[config.mk]
export PLATFORM = ihp-sg13g2
export DESIGN_NAME = multicycle_ctrl
export DESIGN_NICKNAME = d
export VERILOG_FILES = /design/src/rtl/kgp_risc_pkg.sv /design/src/rtl/mem_wait_cnt.sv /design/src/rtl/multicycle_ctrl.sv
export SDC_FILE = /design/constraint.sdc
export NUM_CORES = 1
export LEC_CHECK = 0
export ABC_CLOCK_PERIOD_IN_PS = 2100
export BUFFER_PORTS_ARGS = -buffer_cell sg13g2_buf_1
export CAP_MARGIN = 20
export CORE_MARGIN = 22
export CORE_UTILIZATION = 55
export DETAILED_ROUTE_END_ITERATION = 12
export PLACE_DENSITY = 0.78
export SKIP_LAST_GASP = 1
export SLEW_MARGIN = 40
export SYNTH_ARGS = -nofsm -noshare
export SYNTH_HDL_FRONTEND = slang
export SYNTH_SLANG_ARGS = --single-unit
[constraint.sdc]
create_clock -name clk -period 2.1 [get_ports clk]
set_clock_uncertainty 0.1 [all_clocks]
set_input_delay 0.21 -clock clk [delete_from_list [all_inputs] [get_ports clk]]
set_output_delay 0.21 -clock clk [all_outputs]
set_load 0.02 [all_outputs]
[src/rtl/kgp_risc_pkg.sv]
// Shared KGP-RISC definitions: opcode constants, control-FSM state encoding,
// instruction classes and the strobe code values used by the sequencer.
package kgp_risc_pkg;

  localparam logic [5:0] OP_RALU  = 6'd0;
  localparam logic [5:0] OP_IALU  = 6'd2;
  localparam logic [5:0] OP_SHIFT = 6'd8;
  localparam logic [5:0] OP_LW    = 6'd16;
  localparam logic [5:0] OP_SW    = 6'd32;
  localparam logic [5:0] OP_BR    = 6'd48;
  localparam logic [5:0] OP_JAL   = 6'd49;

  typedef enum logic [2:0] {
    S_IDLE, S_FETCH, S_DECODE, S_EXEC, S_MEM, S_WB
  } state_t;

  typedef enum logic [2:0] {
    C_RALU, C_IALU, C_SHIFT, C_LW, C_SW, C_BR, C_JAL, C_ILL
  } op_class_t;

  localparam logic [1:0] RW_NONE = 2'b00;
  localparam logic [1:0] RW_RDRT = 2'b01;
  localparam logic [1:0] RW_LINK = 2'b10;

  localparam logic [1:0] ALU_REG   = 2'b00;
  localparam logic [1:0] ALU_IMM   = 2'b01;
  localparam logic [1:0] ALU_SHAMT = 2'b10;

  function automatic op_class_t decode_op(input logic [5:0] op);
    op_class_t c;
    case (op)
      OP_RALU:  c = C_RALU;
      OP_IALU:  c = C_IALU;
      OP_SHIFT: c = C_SHIFT;
      OP_LW:    c = C_LW;
      OP_SW:    c = C_SW;
      OP_BR:    c = C_BR;
      OP_JAL:   c = C_JAL;
      default:  c = C_ILL;
    endcase
    return c;
  endfunction

endpackage

[src/rtl/mem_wait_cnt.sv]
// Loadable down-counter timing one block-RAM access; done is high in the
// final cycle of the access (count == 0).
module mem_wait_cnt #(
  parameter int MEM_LAT = 2
) (
  input  logic clk,
  input  logic rst_n,
  input  logic load,
  output logic done
);

  localparam int CW = 4;

  logic [CW-1:0] cnt;

  always_ff @(posedge clk) begin
    if (!rst_n) begin
      cnt <= '0;
    end else if (load) begin
      cnt <= CW'(MEM_LAT - 1);
    end else if (cnt != '0) begin
      cnt <= cnt - CW'(1);
    end
  end

  assign done = (cnt == '0);

endmodule

[src/rtl/multicycle_ctrl.sv]
// Multi-cycle FETCH/DECODE/EXEC/MEM/WB sequencer for the KGP-RISC datapath,
// producing per-state control strobes and a retired-instruction count.
module multicycle_ctrl
  import kgp_risc_pkg::*;
#(
  parameter int MEM_LAT = 2,
  parameter int CNT_W   = 32
) (
  input  logic             clk,
  input  logic             rst_n,
  input  logic             run,
  input  logic [5:0]       opcode,
  input  logic             br_cond,
  output logic             pc_write,
  output logic             pc_src,
  output logic             ir_write,
  output logic             mem_read,
  output logic             mem_write,
  output logic             i_or_d,
  output logic [1:0]       reg_write,
  output logic             mem_to_reg,
  output logic [1:0]       alu_src,
  output logic             reg_dst,
  output logic             illegal_op,
  output logic             busy,
  output logic [CNT_W-1:0] retired
);

  state_t    state, state_nx, bnd;
  op_class_t op_cls, dec_cls;
  logic      wdone, wload, retire;

  assign dec_cls = decode_op(opcode);
  assign busy    = (state != S_IDLE);
  assign wload   = (state_nx != state) && (state_nx == S_FETCH || state_nx == S_MEM);

  mem_wait_cnt #(.MEM_LAT(MEM_LAT)) u_wait (
    .clk   (clk),
    .rst_n (rst_n),
    .load  (wload),
    .done  (wdone)
  );

  always_ff @(posedge clk) begin
    if (!rst_n) begin
      state   <= S_IDLE;
      retired <= '0;
    end else begin
      state <= state_nx;
      if (retire) retired <= retired + CNT_W'(1);
    end
  end

  // Instruction class is captured once in DECODE and held for the rest of the instruction
  always_ff @(posedge clk) begin
    if (state == S_DECODE) op_cls <= dec_cls;
  end

  always_comb begin
    state_nx   = state;
    bnd        = run ? S_FETCH : S_IDLE;
    retire     = 1'b0;
    pc_write   = 1'b0;
    pc_src     = 1'b0;
    ir_write   = 1'b0;
    mem_read   = 1'b0;
    mem_write  = 1'b0;
    i_or_d     = 1'b0;
    reg_write  = RW_NONE;
    mem_to_reg = 1'b0;
    alu_src    = ALU_REG;
    reg_dst    = 1'b0;
    illegal_op = 1'b0;
    unique case (state)
      S_IDLE: if (run) state_nx = S_FETCH;
      S_FETCH: begin
        mem_read = 1'b1;
        if (wdone) begin
          ir_write = 1'b1;
          pc_write = 1'b1;
          state_nx = S_DECODE;
        end
      end
      S_DECODE: begin
        if (dec_cls == C_ILL) begin
          illegal_op = 1'b1;
          state_nx   = bnd;
        end else begin
          state_nx = S_EXEC;
        end
      end
      S_EXEC: begin
        case (op_cls)
          C_IALU, C_LW, C_SW: alu_src = ALU_IMM;
          C_SHIFT:            alu_src = ALU_SHAMT;
          default:            alu_src = ALU_REG;
        endcase
        if (op_cls == C_LW || op_cls == C_SW) begin
          state_nx = S_MEM;
        end else if (op_cls == C_BR) begin
          pc_write = br_cond;
          pc_src   = 1'b1;
          retire   = 1'b1;
          state_nx = bnd;
        end else begin
          if (op_cls == C_JAL) begin
            pc_write = 1'b1;
            pc_src   = 1'b1;
          end
          state_nx = S_WB;
        end
      end
      S_MEM: begin
        i_or_d    = 1'b1;
        mem_read  = (op_cls == C_LW);
        mem_write = (op_cls == C_SW);
        if (wdone) begin
          if (op_cls == C_LW) begin
            state_nx = S_WB;
          end else begin
            retire   = 1'b1;
            state_nx = bnd;
          end
        end
      end
      S_WB: begin
        case (op_cls)
          C_RALU: begin
            reg_write = RW_RDRT;
            reg_dst   = 1'b1;
          end
          C_IALU, C_SHIFT: reg_write = RW_RDRT;
          C_LW: begin
            reg_write  = RW_RDRT;
            mem_to_reg = 1'b1;
          end
          C_JAL:   reg_write = RW_LINK;
          default: reg_write = RW_NONE;
        endcase
        retire   = 1'b1;
        state_nx = bnd;
      end
      default: state_nx = S_IDLE;
    endcase
    // A reset cycle must never let a pending write or access escape
    if (!rst_n) begin
      retire     = 1'b0;
      pc_write   = 1'b0;
      pc_src     = 1'b0;
      ir_write   = 1'b0;
      mem_read   = 1'b0;
      mem_write  = 1'b0;
      i_or_d     = 1'b0;
      reg_write  = RW_NONE;
      mem_to_reg = 1'b0;
      alu_src    = ALU_REG;
      reg_dst    = 1'b0;
      illegal_op = 1'b0;
    end
  end

endmodule

[ihp-sg13g2_excerpts/config.mk]
# Excerpt of ihp-sg13g2/config.mk
# The design's config.mk overrides what is set with ?=.
export DONT_USE_CELLS += \
sg13g2_lgcp_1 \
sg13g2_sighold \
sg13g2_slgcp_1 \
sg13g2_dfrbp_2
export IO_PLACER_V ?= Metal2
export IO_PLACER_H ?= Metal3
export MIN_ROUTING_LAYER    ?= Metal2
export MAX_ROUTING_LAYER    ?= Metal5
[ihp-sg13g2_excerpts/tech.lef]
# Excerpt of ihp-sg13g2/lef/sg13g2_tech.lef
LAYER Metal2
  TYPE ROUTING ;
  DIRECTION VERTICAL ;
  PITCH 0.48 ;
  WIDTH 0.20 ;
END Metal2
LAYER Metal3
  TYPE ROUTING ;
  DIRECTION HORIZONTAL ;
  PITCH 0.42 ;
  WIDTH 0.20 ;
END Metal3
LAYER Metal4
  TYPE ROUTING ;
  DIRECTION VERTICAL ;
  PITCH 0.48 ;
  WIDTH 0.20 ;
END Metal4
LAYER Metal5
  TYPE ROUTING ;
  DIRECTION HORIZONTAL ;
  PITCH 0.42 ;
  WIDTH 0.20 ;
END Metal5
# Excerpt of ihp-sg13g2/lef/sg13g2_stdcell.lef
SITE CoreSite
  CLASS CORE ;
  SIZE 0.48 BY 3.78 ;
END CoreSite
[ihp-sg13g2_excerpts/setRC.tcl]
# Excerpt of ihp-sg13g2/setRC.tcl
# Resistance in kohm and capacitance in pF, per um of wire. Final timing uses extracted values instead.
set_layer_rc -layer Metal2 -resistance 2.53519E-03 -capacitance 1.69121E-04
set_layer_rc -layer Metal3 -resistance 1.54329E-03 -capacitance 1.82832E-04
set_layer_rc -layer Metal4 -resistance 6.31424E-04 -capacitance 1.66454E-04
set_layer_rc -layer Metal5 -resistance 6.84051E-04 -capacitance 8.57431E-05
set_wire_rc -signal -resistance 2.07259E-03 -capacitance 1.73072E-04
set_wire_rc -clock -resistance 2.48603E-03 -capacitance 1.44812E-04
[ihp-sg13g2_excerpts/cells.lib]
/* Excerpt of the cell library that the flow read, with its values unchanged. Cells: for some kinds
   of gate, the type with the most total area after synthesis of the first run. It also covers part
   of the worst setup path after layout of the first run. Delay tables are given for some arcs of
   that path, cut to the rows and columns near its slews and loads. The other tables are samples,
   cut to their first index points. Other cells, attributes and tables are omitted. */
/* ihp-sg13g2/lib/sg13g2_stdcell_typ_1p20V_25C.lib */
library (sg13g2_stdcell_typ_1p20V_25C) {
  delay_model : table_lookup;
  capacitive_load_unit (1,pf);
  leakage_power_unit : "1pW";
  time_unit : "1ns";
  voltage_unit : "1V";
  nom_temperature : 25;
  nom_voltage : 1.2;
  operating_conditions (sg13g2_stdcell_typ_1p20V_25C) {
    process : 1;
    temperature : 25;
    voltage : 1.2;
  }
  power_lut_template (POWER_7x7ds1) {
    variable_1 : input_transition_time;
    variable_2 : total_output_net_capacitance;
  }
  lu_table_template (TIMING_DELAY_7x7ds1) {
    variable_1 : input_net_transition;
    variable_2 : total_output_net_capacitance;
  }
  power_lut_template (passive_POWER_7x1ds1) {
    variable_1 : input_transition_time;
  }
  cell (sg13g2_a21oi_1) {
    area : 9.072;
    cell_leakage_power : 114.477;
    pin (Y) {
      direction : "output";
      function : "!((A1*A2)+B1)";
      max_capacitance : 0.3;
    }
    pin (A1) {
      direction : "input";
      capacitance : 0.00301392;
      rise_capacitance : 0.00298592;
      fall_capacitance : 0.00304192;
    }
    pin (A2) {
      direction : "input";
      capacitance : 0.00304949;
      rise_capacitance : 0.00309582;
      fall_capacitance : 0.00300316;
    }
    pin (B1) {
      direction : "input";
      capacitance : 0.00287829;
      rise_capacitance : 0.0029488;
      fall_capacitance : 0.00280779;
    }
  }
  cell (sg13g2_and4_1) {
    area : 14.5152;
    pin (X) {
      direction : "output";
      function : "(A*B*C*D)";
      max_capacitance : 0.3;
      timing () {
        related_pin : "C";
        timing_sense : positive_unate;
        timing_type : combinational;
        cell_rise (TIMING_DELAY_7x7ds1) {
          index_1 ("0.0186, 0.0966, 0.174");
          index_2 ("0.001, 0.0234");
          values ( \
            "0.135677, 0.218892", \
            "0.163985, 0.247489", \
            "0.185561, 0.270213" \
          );
        }
      }
    }
    pin (A) {
      direction : "input";
      capacitance : 0.00236977;
      rise_capacitance : 0.0023564;
      fall_capacitance : 0.00238314;
    }
    pin (B) {
      direction : "input";
      capacitance : 0.00249579;
      rise_capacitance : 0.00253026;
      fall_capacitance : 0.00246131;
    }
    pin (C) {
      direction : "input";
      capacitance : 0.00249119;
      rise_capacitance : 0.00253497;
      fall_capacitance : 0.00244741;
    }
    pin (D) {
      direction : "input";
      capacitance : 0.00249915;
      rise_capacitance : 0.00255237;
      fall_capacitance : 0.00244592;
    }
  }
  cell (sg13g2_buf_1) {
    area : 7.2576;
    pin (X) {
      direction : "output";
      function : "A";
      max_capacitance : 0.3;
      timing () {
        related_pin : "A";
        timing_sense : positive_unate;
        timing_type : combinational;
        cell_fall (TIMING_DELAY_7x7ds1) {
          index_1 ("0.3294, 0.6408");
          index_2 ("0.0234, 0.039");
          values ( \
            "0.194589, 0.229552", \
            "0.237272, 0.27227" \
          );
        }
      }
    }
    pin (A) {
      direction : "input";
      capacitance : 0.00226339;
      rise_capacitance : 0.00229273;
      fall_capacitance : 0.00223405;
    }
  }
  cell (sg13g2_dfrbpq_1) {
    area : 48.9888;
    cell_leakage_power : 510.516;
    pin (Q) {
      direction : "output";
      function : "IQ";
      max_capacitance : 0.3;
    }
    pin (CLK) {
      direction : "input";
      capacitance : 0.00276968;
      rise_capacitance : 0.00296935;
      fall_capacitance : 0.00253673;
      internal_power () {
        rise_power (passive_POWER_7x1ds1) {
          index_1 ("0.0186, 0.0966");
          values ( \
            "0.0110468, 0.0106605" \
          );
        }
      }
    }
    pin (D) {
      direction : "input";
      capacitance : 0.00141962;
      rise_capacitance : 0.00140953;
      fall_capacitance : 0.00142972;
    }
    pin (RESET_B) {
      direction : "input";
      capacitance : 0.00508666;
      rise_capacitance : 0.00509659;
      fall_capacitance : 0.00507838;
    }
    ff (IQ,IQN) {
      clear : "RESET_B'";
      clocked_on : "CLK";
      next_state : "D";
    }
  }
  cell (sg13g2_nand4_1) {
    area : 10.8864;
    cell_leakage_power : 91.5718;
    pin (Y) {
      direction : "output";
      function : "!(A*B*C*D)";
      max_capacitance : 0.3;
      timing () {
        related_pin : "B";
        timing_sense : negative_unate;
        timing_type : combinational;
        cell_fall (TIMING_DELAY_7x7ds1) {
          index_1 ("0.0966, 0.174");
          index_2 ("0.001, 0.0234, 0.039");
          values ( \
            "0.0971045, 0.281225, 0.404159", \
            "0.115536, 0.311595, 0.435433" \
          );
        }
      }
    }
    pin (A) {
      direction : "input";
      capacitance : 0.00287103;
      rise_capacitance : 0.00290247;
      fall_capacitance : 0.00283958;
    }
    pin (B) {
      direction : "input";
      capacitance : 0.00301034;
      rise_capacitance : 0.00310698;
      fall_capacitance : 0.00291369;
    }
    pin (C) {
      direction : "input";
      capacitance : 0.00302907;
      rise_capacitance : 0.00313842;
      fall_capacitance : 0.00291972;
    }
    pin (D) {
      direction : "input";
      capacitance : 0.00299934;
      rise_capacitance : 0.00312127;
      fall_capacitance : 0.00287742;
    }
  }
  cell (sg13g2_nor2_1) {
    area : 7.2576;
    cell_leakage_power : 82.9235;
    pin (Y) {
      direction : "output";
      function : "!(A+B)";
      max_capacitance : 0.3;
      internal_power () {
        related_pin : "B";
        rise_power (POWER_7x7ds1) {
          index_1 ("0.0186, 0.0966, 0.174");
          index_2 ("0.001, 0.0234");
          values ( \
            "0.00214703, 0.00254861", \
            "0.00206685, 0.00230515", \
            "0.00221496, 0.00228389" \
          );
        }
      }
    }
    pin (A) {
      direction : "input";
      capacitance : 0.00304068;
      rise_capacitance : 0.00301218;
      fall_capacitance : 0.00306918;
    }
    pin (B) {
      direction : "input";
      capacitance : 0.00291906;
      rise_capacitance : 0.00299277;
      fall_capacitance : 0.00284534;
    }
  }
  cell (sg13g2_or3_1) {
    area : 12.7008;
    pin (X) {
      direction : "output";
      function : "(A+B+C)";
      max_capacitance : 0.3;
      timing () {
        related_pin : "C";
        timing_sense : positive_unate;
        timing_type : combinational;
        cell_fall (TIMING_DELAY_7x7ds1) {
          index_1 ("0.0186, 0.0966");
          index_2 ("0.001, 0.0234");
          values ( \
            "0.11264, 0.18736", \
            "0.141305, 0.216676" \
          );
        }
      }
    }
    pin (A) {
      direction : "input";
      capacitance : 0.00259423;
      rise_capacitance : 0.00260481;
      fall_capacitance : 0.00258366;
    }
    pin (B) {
      direction : "input";
      capacitance : 0.00252763;
      rise_capacitance : 0.00256438;
      fall_capacitance : 0.00249088;
    }
    pin (C) {
      direction : "input";
      capacitance : 0.00240308;
      rise_capacitance : 0.00249939;
      fall_capacitance : 0.00230678;
    }
  }
}
== Word-level counts from Yosys, hierarchy flattened ==
Index checks and enable logic that the tools add are counted.

* Word-level logic and storage cells: 93
* Bits in registers: 42
* Output and inout port bits: 46

* Bitwise logic cells: 1
* Muxes and demuxes: 51
* Reduce and logical (&&, ||, !) cells: 13
* Equal/unequal tests: 21
* Add/sub/neg operators: 2

{| class="wikitable"
|+ Operators with widths
! cell !! count
|-
| two-way mux 1 bit || 33
|-
| adder 32 x 1 -> 32 bit, second input constant || 1
|-
| == test 3 bit, second input constant || 7
|-
| one-hot mux 3 bit (7 select lines) || 1
|-
| == test 6 bit, second input constant || 3
|-
| two-way mux 3 bit || 6
|-
| one-hot mux 3 bit (6 select lines) || 1
|-
| == test 3 x 2 -> 1 bit, second input constant || 4
|-
| two-way mux 2 bit || 5
|-
| == test 3 x 1 -> 1 bit, second input constant || 3
|-
| one-hot mux 2 bit (2 select lines) || 2
|-
| == test 6 x 2 -> 1 bit, second input constant || 1
|-
| == test 6 x 4 -> 1 bit, second input constant || 1
|-
| == test 6 x 5 -> 1 bit, second input constant || 1
|-
| logical NOT 3 bit || 2
|-
| logical NOT 6 bit || 1
|-
| logical NOT 4 bit || 1
|-
| one-hot mux 1 bit (2 select lines) || 2
|-
| nonzero test 4 bit || 1
|-
| OR reduction 4 bit || 1
|-
| subtractor 4 x 1 -> 4 bit, second input constant || 1
|-
| inequality test 3 bit || 1
|-
| one-hot mux 1 bit (3 select lines) || 1
|-
| nonzero test 3 bit || 1
|-
| 6 further kinds || 7
|}

== Longest topological paths before layout ==
Gate-level depths: netlist of the first run.

* Depth after elaboration: 9
* Depth in mapped cells: 9

== Modules after synthesis ==
Synthesis of the first run repeated with hierarchy kept, for this count alone.

* Cells, all modules: 296
* Area total of the unflattened synthesis: 4436.1 sq um

{| class="wikitable"
|+ By module, submodules not included
! module !! times used !! cells each !! seq. area each (sq um) !! area an instance (sq um)
|-
| multicycle_ctrl || 1 || 275 || 1861.6 || 4078.7
|-
| mem_wait_cnt || 1 || 21 || 196.0 || 357.4
|}

== Worst setup path after synthesis of the first run ==
Ideal clock, no wire load.

* Kind: reg2reg
* From: register retired[3]
* To: register retired[30]
* Data required time: 1.882 ns
* Stages on the path, launching flop included: 8
* Slack: 0.445 ns
* Library setup time: 0.118 ns
* Path buffers: 1
* Arrival: 1.437 ns
* Cell sequence: dfrbpq_1 and4_1 and3_1 buf_4 nand4_1 nor4_2 nand4_1 mux2_1

* Longest elaborated chain between the ends: 1

{| class="wikitable"
|+ Ends and longest elaborated chain
! item !! line !! source
|-
| start: declaration || multicycle_ctrl.sv:26 || <nowiki>output logic [CNT_W-1:0] retired</nowiki>
|-
| start signal: assignment || multicycle_ctrl.sv:50 || <nowiki>if (retire) retired <= retired + CNT_W'(1);</nowiki>
|-
| adder 32 x 1 -> 32 bit || multicycle_ctrl.sv:50 ||
|}

No other way between the ends.
A chain may end at the register's enable or synchronous reset.

== Worst setup path after layout of the first run ==
* From: register retired[3]
* To: register retired[17]

The elaborated chain is that of the path after synthesis.

== Cells and area after synthesis of the first run, for the excerpt's cell types ==
{| class="wikitable"
|+ Instances and area
! cell type !! count !! total area (sq um)
|-
| dfrbpq_1 || 42 || 2057.5
|-
| nor2_1 || 32 || 232.2
|-
| nand4_1 || 19 || 206.8
|-
| a21oi_1 || 20 || 181.4
|-
| or3_1 || 8 || 101.6
|-
| and4_1 || 5 || 72.6
|-
| buf_1 || 8 || 58.1
|-
| types not in the excerpt (26) || 155 || 1598.4
|-
| total || 289 || 4508.7
|}

== Cell delays on the worst setup path of the routed design of the first run ==
Extracted parasitics: loads include the wires, and delays are computed at the effective capacitance, not at the whole load.

* Kind: reg2reg
* Clock arrival at the launching flip-flop: 0.2306 ns

{| class="wikitable"
|+ Arcs
! cell type !! pins !! transitions !! input wire delay (ns) !! input slew (ns) !! fanout !! load capacitance (pF) !! cell delay (ns) !! arrival at the output (ns)
|-
| dfrbpq_1 || CLK to Q || rise to rise || 0.0000 || 0.0438 || 5 || 0.0213 || 0.2276 || 0.4582
|-
| and4_1 || C to X || rise to rise || 0.0002 || 0.0936 || 3 || 0.0154 || 0.2164 || 0.6748
|-
| and3_1 || C to X || rise to rise || 0.0003 || 0.0855 || 2 || 0.0095 || 0.1567 || 0.8317
|-
| buf_1 || A to X || rise to rise || 0.0001 || 0.0559 || 8 || 0.0367 || 0.1681 || 0.9999
|-
| nand4_1 || B to Y || rise to fall || 0.0006 || 0.1548 || 8 || 0.0330 || 0.3802 || 1.3807
|-
| buf_1 || A to X || fall to fall || 0.0005 || 0.3830 || 6 || 0.0249 || 0.2051 || 1.5862
|-
| or3_1 || C to X || fall to fall || 0.0004 || 0.0874 || 1 || 0.0054 || 0.1528 || 1.7394
|-
| a21oi_1 || A2 to Y || fall to rise || 0.0000 || 0.0407 || 1 || 0.0024 || 0.0710 || 1.8105
|}

* Arrival: 1.8105 ns
* Data required time: 2.1073 ns
* Slack: 0.2968 ns

==> summary.txt, run 1 <==
Synth Instances = 289
Vias in the first global route = 2,322
Max-fanout violation count = 0
Final nets = 410
Clock root cell = buf_4
Yosys cell types = 33
Cell Rows = 23
CTS tree = done
Worst hold start = rst_n
Largest net degree at the start of global routing = 9
Worst path most repeated cell = buf_1
Fraction of layout cells with a size suffix above 1 = 0.0322
Fmax = 555 MHz
Post-CTS Resized = 0
PwrDens = 308 nW/um^2
# Post-CTS Setup Buffers = 0
Worst R2R Path Depth = 7
DP Worst Slack = 242 ps
Startpoint types = register
Die ar. = 18,100 sq um
Hold worst-path end = u_wait.cnt[1]
Clk pwr share = 0.214
Setup ws final = 297 ps
DRT iter0 DRCs = 97
Drt pass-1 iters = 4
Die H = 135 um
Metal2 wire length = 4850 um
Minimum clock period = 1800 ps
Post-synth top area cell = dfrbpq_1
Max-cap violations = 0
Global-route wire length before repair = 13,800 um
CP arrival = 1810 ps
Routed WL = 8610 um
P_leak = 0.171 uW
Worst-path clk slew = 50 ps
Skew-Pair Late Insertion Delay = 230 ps
Wire per inst = 21.3 um
Cells on Worst Hold Path = 2
Crit path max fanout = 8
Seq/Total Area, Yosys = 0.456
Switch share = 0.189
Final Cell Area = 5370 sq um
Top Metal Used = Metal4
FF-to-FF Start = retired[3]
Post-DP HPWL = 6820 um
Synth warn = 1
H-tree levels = 3
Post-Syn Area per Cell = 15.6 sq um
Metal3 WL = 3560 um
Remaining routing DRC violations = 0
Grt total ovfl = 0
Initial antenna violation count = 0
Slew @ Worst Pin = 383 ps
Routed wl Metal4 = 198 um
Synth top area cells = dfrbpq_1 46%, nor2_1 5.2%, nand4_1 4.6%
Setup CP Type = register to register
Ys flop type = dfrbpq_1
RSZ-0062 raised after global routing = no
GRT Overall Usage = 0.0681
Critical path's slowest cell = nand4_1
Req. time, crit path = 2110 ps
Internal = 1340 uW
Synth top area share = 0.456
Maximum VDD drop = 2.74 mV
Die width = 135 um
Synth Register Bits = 42
CTS Buffer Depth = 2
Comb pwr share = 0.098
Initial Utilization = 0.575
Final Hold Vio Count = 0
RR Endpoint = retired[17]
TritonCTS buffer count = 9
Min-Delay Path Class = input port to register
Fin crit share = 0.859
GPL Wtd Cong = 0.500
Slew headroom = 0.847
Largest stage delay on the critical path = 380 ps
CP Cell Sequence = and4_1 > and3_1 > buf_1 > nand4_1 > buf_1 > or3_1 > a21oi_1
Via density = 5.58
Status = finished, final reports clean
Part of the power in registers = 0.688
Mapped cell area = 4510 sq um
Critical Path End Type = register
ANT cells = 0
Tapcells = 0
Max-slew violations = 0
R2R Setup Slk = 300 ps
Hold buffers post-CTS = 0
Setup TNS = 0 ps
Switching pwr = 313 uW
Area growth syn-to-layout = 19.1%
Post-DP Area = 5210 sq um
Clock sinks = 42
Finish-stage setup viols = 0
Final ANT Viol Nets = 0
Buffers added on ports = 55
Vias = 2,256
# IOs = 56
Core Area = 7850 sq um
==> state kept, by name, summed over array words and instances, names as in the netlist <==
name	count
op_cls	3
retired	32
state	3
u_wait.cnt	4
==> Yosys cell counts, types with 8 or more instances <==
| cell type | number |
|---|---|
| xor2_1 | 10 |
| nor4_1 | 8 |
| o21ai_1 | 14 |
| nor3_1 | 9 |
| or3_1 | 8 |
| dfrbpq_1 | 42 |
| nor2_1 | 32 |
| and2_1 | 15 |
| nand2b_1 | 10 |
| nand2_1 | 16 |
| buf_1 | 8 |
| nand3_1 | 19 |
| nand4_1 | 19 |
| a21oi_1 | 20 |
| inv_1 | 12 |
==> critical path: cells and delay by family, from the launching register on <==
kind                   cells  cell delay, ps
DFF                        1             230
buffers and inverters      2             380
AOI/OAI and AO/OA          1              70
and+or+nand+nor            4             910
==> layer usage <==
| layer | vias up | track usage |
|---|---|---|
| Metal4 | 0 | 0 |
| Metal2 | 988 | 0.188 |
| Metal1 | 1234 | - |
| Metal5 | - | 0 |
| Metal3 | 34 | 0.0961 |
==> power by group through the flow <==
stage                     logic (uW)  registers (uW)  clock network [uW]
after floorplan                  123            1140                   0
after global placement           155            1150                   0
after detailed placement         158            1150                   0
after CTS                        160            1140                 368
after global routing             180            1140                 396
final                            162            1140                 355
==> metrics by stage <==
step | util | hold WS [ps] | power, uW | cells
after floorplan | - | 188 | 1270 | 330
after global placement | 0.664 | 200 | 1310 | 389
after detailed placement | 0.664 | 202 | 1310 | 389
after CTS | 0.685 | 121 | 1670 | 404
after global routing | 0.685 | 125 | 1720 | 404
final | 0.685 | 127 | 1660 | 404
==> layout make-up <==
cell class | instances | area (sq um)
clock buffer | 9 | 131
clock inverter | 6 | 32.7
fill | 412 | 2470
inverter | 12 | 65.3
multi-input combinational | 222 | 2260
sequential | 42 | 2060
tie | 42 | 305
timing repair buffer | 71 | 515
==> layout by cell type (no fill, tap or decap), types with 2 or more instances in the layout <==
master / Yosys / routed
a21oi_1: 20 / 20
and2_1: 15 / 15
and3_1: 2 / 2
and4_1: 5 / 5
buf_1: 8 / 71
buf_4: 1 / 9
dfrbpq_1: 42 / 42
inv_1: 12 / 18
mux2_1: 7 / 7
nand2_1: 16 / 16
nand2b_1: 10 / 10
nand3_1: 19 / 19
nand3b_1: 4 / 4
nand4_1: 19 / 19
nor2_1: 32 / 32
nor2b_1: 2 / 2
nor3_1: 9 / 9
nor4_1: 8 / 8
nor4_2: 2 / 2
o21ai_1: 14 / 14
or2_1: 6 / 6
or3_1: 8 / 8
or4_1: 2 / 2
tiehi: 1 / 42
xnor2_1: 7 / 7
xor2_1: 10 / 10
==> how the worst max path moves through the flow <==
| stage | from | slack [ps] | depth (start not counted) | endpoint |
|---|---|---|---|---|
| after global placement | rst_n | 320 | 8 | retired[17] |
| after global routing | retired[3] | 190 | 7 | retired[17] |
| after CTS | retired[3] | 330 | 7 | retired[17] |
| after floorplan | retired[3] | 450 | 7 | retired[30] |
| after detailed placement | rst_n | 240 | 8 | retired[17] |
| final | retired[3] | 300 | 7 | retired[17] |
==> cell families after synthesis <==
group	after synthesis	share of synthesized area
simple gates	161	0.342
flops	42	0.456
compound gates	37	0.0769
buf+inv	24	0.0398
xor+xnor	17	0.0547
mux	7	0.0282
other cells	1	0.00161
Power figures use the tool's default switching activity.
==> inputs of run 2 (changes only) <==
- CORE_MARGIN: 22 -> 20
- CTS_CLUSTER_DIAMETER: default -> 150
- SYNTH_HIERARCHICAL: default -> 1
==> summary.txt, run 2 <==
Status = finished, final reports clean
CP Cell Sequence = nand4_1 > or4_1 > or2_1 > buf_1 > nor4_1 > nand3b_1 > a21oi_1
Most numerous cell in the Yosys netlist = nor2_1
Crit path max fanout = 7 (-1)
FF-to-FF Start = retired[2]
Slew @ Worst Pin = 408 ps (+24.6 ps)
Clock sinks = 42 (unchanged)
Commonest cells post-synth = 52 x nor2_1, 42 x dfrbpq_1, 26 x xnor2_1, 24 x inv_1
Setup CP Type = register to register
Via density = 5.18 (-7.3%)
Vias = 2,127 (-5.7%)
Yosys cell types = 33 (unchanged)
CTS Buffer Depth = 2 (unchanged)
Vias in the first global route = 2,125 (-8.5%)
Max reg flops = 32 (unchanged)
Tapcells = 0 (unchanged)
Die ar. = 16,900 sq um (-6.9%)
Fraction of layout cells with a size suffix above 1 = 0.0389 (+0.00675)
PwrDens = 297 nW/um^2 (-3.8%)
Top reg by flops = retired
Hold buffers post-CTS = 0 (unchanged)
R2R Setup Slk = 280 ps (-20 ps)
Final Hold Vio Count = 0 (unchanged)
Metal3 WL = 3340 um (-6.0%)
Clock root cell = buf_4
Top delay family on crit path = simple AND/OR/NAND/NOR gates
Worst Path Buf+Inv = 1 (-1)
Max-fanout violation count = 0 (unchanged)
Mapped cell area = 4440 sq um (-1.6%)
Metal2 wire length = 4350 um (-10%)
Skew-Pair Late Insertion Delay = 220 ps (about the same)
Multiplexer area fraction after synthesis = 0.00409 (-0.0241)
Synth Register Bits = 42 (unchanged)
Seq/Total Area, Yosys = 0.464 (+0.00747)
Maximum VDD drop = 2.45 mV (-11%)
CP arrival = 1810 ps (about the same)
Synth Instances = 296 (+2.4%)
Routed wl Metal4 = 138 um (-30%)
Multi-input logic area = 2150 sq um (-5.0%)
Total power after layout = 1580 uW (-4.8%)
Minimum clock period = 1820 ps (+15.7 ps)
Global-route wire length before repair = 12,600 um (-8.9%)
Min-Delay Path Class = input port to register
Worst hold start = opcode[2]
GPL Wtd Cong = 0.541 (+8.2%)
Critical Path End Type = register
Clk pwr share = 0.221 (+0.007)
P_leak = 0.167 uW (-2.6%)
Setup ws final = 281 ps (-15.7 ps)
Startpoint types = register
TritonCTS buffer count = 9 (unchanged)
Part of the power in registers = 0.706 (+0.018)
Req. time, crit path = 2090 ps (-20 ps)
CTS tree = done
Drt pass-1 iters = 4 (unchanged)
Fin crit share = 0.866 (+0.00749)
Largest net degree at the start of global routing = 9 (unchanged)
Critical Path Source = retired[2]
Critical path's slowest cell = or4_1
XOR/XNOR Fraction of Synth Area = 0.0883 (+0.0336)
# IOs = 56 (unchanged)
Post-synth top area cell = dfrbpq_1
Largest stage delay on the critical path = 310 ps (-70 ps)
Final nets = 417 (+1.7%)
Routed WL = 7830 um (-9.1%)
Fillers = 407 (-1.2%)
Fin util = 0.685 (about the same)
Post-Place Cells = 396 (+1.8%)
Comb pwr share = 0.073 (-0.025)
DRT iter0 DRCs = 124 (+28%)
Die H = 130 um (-3.5%)
Top Registers = retired (32), u_wait/cnt (4)
Max-cap violations = 0 (unchanged)
DP Worst Slack = 317 ps (+75.3 ps)
Non-filler cells, final = 411 (+1.7%)
Synth top area share = 0.464 (+0.00747)
Ys flop type = dfrbpq_1
ANT cells = 0 (unchanged)
Cell Rows = 23 (unchanged)
Core Area = 7760 sq um (-1.1%)
Worst-path clk slew = 40 ps (about the same)
Internal = 1310 uW (-2.4%)
Most frequent cells in the layout = 69 x buf_1, 52 x nor2_1, 42 x dfrbpq_1, 42 x tiehi, 30 x inv_1
Fmax = 550 MHz (-0.86%)
Area growth syn-to-layout = 19.9%
# Post-CTS Setup Buffers = 0 (unchanged)
GRT Overall Usage = 0.0647 (-0.00340)
Simple-Gate Fraction of Synth Area = 0.315 (-0.0275)
Post-CTS Resized = 0 (unchanged)
Largest family of logic cells by synthesized area = simple AND/OR/NAND/NOR gates
Buffers added on ports = 55 (unchanged)
Final ANT Viol Nets = 0 (unchanged)
Grt total ovfl = 0 (unchanged)
H-tree levels = 3 (unchanged)
Most common cell after layout, fill and taps aside = buf_1
Finish-stage setup viols = 0 (unchanged)
Post-Syn Area per Cell = 15.0 sq um (-3.9%)
Complex-gate fraction of the synthesized area = 0.0777 (+0.000833)
Setup TNS = 0 ps (unchanged)
Initial Utilization = 0.572 (-0.00317)
Max-slew violations = 0 (unchanged)
Switch share = 0.169 (-0.0198)
Storage cell area = 2060 sq um (unchanged)
RSZ-0062 raised after global routing = no
Synth top area cells = dfrbpq_1 46%, nor2_1 8.5%, xnor2_1 8.5%
Initial antenna violation count = 0 (unchanged)
Slew headroom = 0.837 (-0.00981)
Wire per inst = 19.0 um (-11%)
Switching pwr = 267 uW (-15%)
Die width = 130 um (-3.5%)
Post-DP HPWL = 6230 um (-8.8%)
Synth warn = 4 (+3)
Remaining routing DRC violations = 0 (unchanged)
run 2: cell families after synthesis:
family / count (synthesis)
AOI/OAI and AO/OA: 36
xor gates and xnor gates: 27
buffers and inverters: 34
DFF: 42
muxes: 1
other: 2
and+or+nand+nor: 154
run 2: area by class of cell:
| type | count | share of cell area |
|---|---|---|
| repair buffers | 70 | 0.0959 |
| clock buffers | 9 | 0.0246 |
| multi-input cells | 218 | 0.405 |
| tie cells | 42 | 0.0573 |
| clock inverters | 6 | 0.00614 |
| flip-flops and latches | 42 | 0.387 |
| inverters | 24 | 0.0246 |
run 2: power by group through the flow:
| stage | Sequential [uW] | Clock (uW) | Combinational, uW |
|---|---|---|---|
| finish | 1110 | 348 | 115 |
| global route | 1110 | 391 | 128 |
| CTS | 1110 | 364 | 114 |
| detailed placement | 1130 | 0 | 114 |
| global placement | 1130 | 0 | 113 |
| floorplan | 1120 | 0 | 87.6 |
run 2: tightest hold or removal path, stage by stage:
cell	delay [ps]
buf_1	90
nor4_1	60
a21oi_1	40
run 2: final timing paths:
check	endpoint	cells past startpoint
min	op_cls[0]	3
min reg2reg	retired[11]	2
max reg2reg	retired[30]	7
max	retired[30]	7
run 2: layer usage:
metal	vias to the layer above	track usage	part of all wire
Metal4	0	0	0.018
Metal5	-	0	0
Metal2	892	0.171	0.56
Metal3	30	0.0978	0.43
Metal1	1205	-	-
run 2: metrics by stage:
step | hold slack, ps | area (sq um)
floorplan | 195 | 4730
global placement | 218 | 5150
detailed placement | 224 | 5150
CTS | 123 | 5320
global route | 131 | 5320
finish | 135 | 5320
==> inputs of run 3 (changes only) <==
- CORE_UTILIZATION: 55 -> 30
- PLACE_DENSITY: 0.78 -> 0.46
- REMOVE_ABC_BUFFERS: default -> 1
==> summary.txt, run 3 (synthesis gave the netlist of run 2 again) <==
Hold Slack = 153 ps (+18.0 ps)
Busiest grt layer = Metal2
Die ar. = 26,100 sq um (+55%)
Slew headroom = 0.886 (+0.0484)
Critical Path Source = retired[2]
Via density = 5.17 (about the same)
RSZ-0062 raised after global routing = no
Max-fanout violation count = 0 (unchanged)
Post-DP HPWL = 6790 um (+9.1%)
TritonCTS buffer count = 9 (unchanged)
CP arrival = 1740 ps (-70 ps)
Crit path max fanout = 6 (-1)
Worst setup endpoint = retired[28]
Status = finished, final reports clean
Max-cap violations = 0 (unchanged)
H-tree levels = 3 (unchanged)
GPL Wtd Cong = 0.519 (-4.2%)
# IOs = 56 (unchanged)
Die width = 162 um (+24%)
Final Hold Vio Count = 0 (unchanged)
Worst-path clk slew = 50 ps (about the same)
Final ANT Viol Nets = 0 (unchanged)
Critical Path End Type = register
# Post-CTS Setup Buffers = 0 (unchanged)
PwrDens = 297 nW/um^2 (about the same)
CTS Buffer Depth = 2 (unchanged)
Final nets = 419 (+0.48%)
Min-Delay Path Class = input port to register
Initial antenna violation count = 0 (unchanged)
Total power after layout = 1580 uW (+0.45%)
Buffers added on ports = 55 (unchanged)
Grt total ovfl = 0 (unchanged)
Initial Utilization = 0.312 (-0.260)
Skew-Pair Late Insertion Delay = 220 ps (about the same)
ANT cells = 0 (unchanged)
Max-slew violations = 0 (unchanged)
Area growth syn-to-layout = 20.4%
Most common cell after layout, fill and taps aside = buf_1
CP Cell Sequence = nand4_1 > or4_1 > or2_1 > nor4_2 > nand3_1 > mux2_1
P_leak = 0.562 uW (+240%)
Global-route wire length before repair = 13,600 um (+8.7%)
Req. time, crit path = 2110 ps (+20 ps)
GRT Metal3 Usage = 0.0739 (-0.0239)
Setup CP Type = register to register
Setup TNS = 0 ps (unchanged)
Metal4 Track Usage GR = 0 (unchanged)
Top delay family on crit path = simple AND/OR/NAND/NOR gates
RR Endpoint = retired[28]
Core Area = 14,200 sq um (+83%)
R2R Setup Slk = 370 ps (+80 ps)
Die H = 162 um (+24%)
Largest stage delay on the critical path = 310 ps (about the same)
Remaining routing DRC violations = 0 (unchanged)
Clock root cell = buf_4
Max reg flops = 32 (unchanged)
Minimum clock period = 1730 ps (-84.3 ps)
Post-CTS Resized = 0 (unchanged)
Grt Metal2 use = 0.114 (-0.0568)
Fraction of layout cells with a size suffix above 1 = 0.0412 (+0.00223)
DRT iter0 DRCs = 86 (-31%)
Top Registers = retired (32), u_wait/cnt (4)
Startpoint types = register
Tapcells = 0 (unchanged)
Routed WL = 8330 um (+6.4%)
Critical path's slowest cell = or4_1
Worst R2R Path Depth = 6 (-1)
Drt pass-1 iters = 4 (unchanged)
Cell Rows = 31 (+35%)
Top reg by flops = retired
Hold buffers post-CTS = 0 (unchanged)
Vias in the first global route = 2,262 (+6.4%)
FF-to-FF Start = retired[2]
CTS tree = done
Worst Path Buf+Inv = 0 (-1)
Most frequent cells in the layout = 70 x buf_1, 52 x nor2_1, 42 x dfrbpq_1, 42 x tiehi, 30 x inv_1
Clock sinks = 42 (unchanged)
GRT Overall Usage = 0.0457 (-0.0189)
Maximum VDD drop = 3.47 mV (+42%)
Wire per inst = 20.2 um (+5.9%)
Largest net degree at the start of global routing = 9 (unchanged)
Fin crit share = 0.826 (-0.0401)
Vias = 2,136 (+0.42%)
Fmax = 576 MHz (+4.9%)
Finish-stage setup viols = 0 (unchanged)
Slew @ Worst Pin = 286 ps (-121 ps)
Number of cells on the critical path = 6 (-1)
[run 3: worst reg2reg max path, stage by stage (launching register included)]
cell and delay (ps):
dfrbpq_1 230, nand4_1 220, or4_1 310, or2_1 190
nor4_2 270, nand3_1 150, mux2_1 150
[run 3: metal layers]
layer	vias to the layer above	routed length, um
Metal1	1213	-
Metal2	915	4520
Metal3	8	3770
Metal4	0	43
Metal5	-	0
[run 3: worst min-delay path by stage]
stage	from	slack, ps	to	cells past startpoint
after floorplan	rst_n	190	state[2]	2
after global placement	retired[31]	210	retired[31]	2
after detailed placement	retired[31]	210	retired[31]	2
after CTS	opcode[2]	130	op_cls[0]	3
after global routing	opcode[5]	130	op_cls[2]	3
final	opcode[2]	150	op_cls[0]	3
[run 3: final cells by class]
| class | count | area, sq um |
|---|---|---|
| Clock buffer | 9 | 131 |
| Clock inverter | 6 | 32.7 |
| Fill cell | 954 | 8890 |
| Inverter | 24 | 131 |
| Multi-Input combinational cell | 218 | 2150 |
| Sequential cell | 42 | 2060 |
| Tie cell | 42 | 305 |
| Timing Repair Buffer | 72 | 532 |
[run 3: metrics by stage]
stage                     setup WS [ps]  utilization  std cells  area (sq um)
after floorplan                     210            -        326          4640
after global placement              391        0.364        398          5180
after detailed placement            354        0.364        398          5180
after CTS                           341        0.375        413          5340
after global routing                184        0.375        413          5340
final                               365        0.375        413          5340
[run 3: report_power, final]
part / internal (uW) / switching [uW] / total [uW]
logic: 47.4 / 70.6 / 118
registers: 1100 / 15.6 / 1110
clock network: 166 / 187 / 354
total: 1310 / 274 / 1580
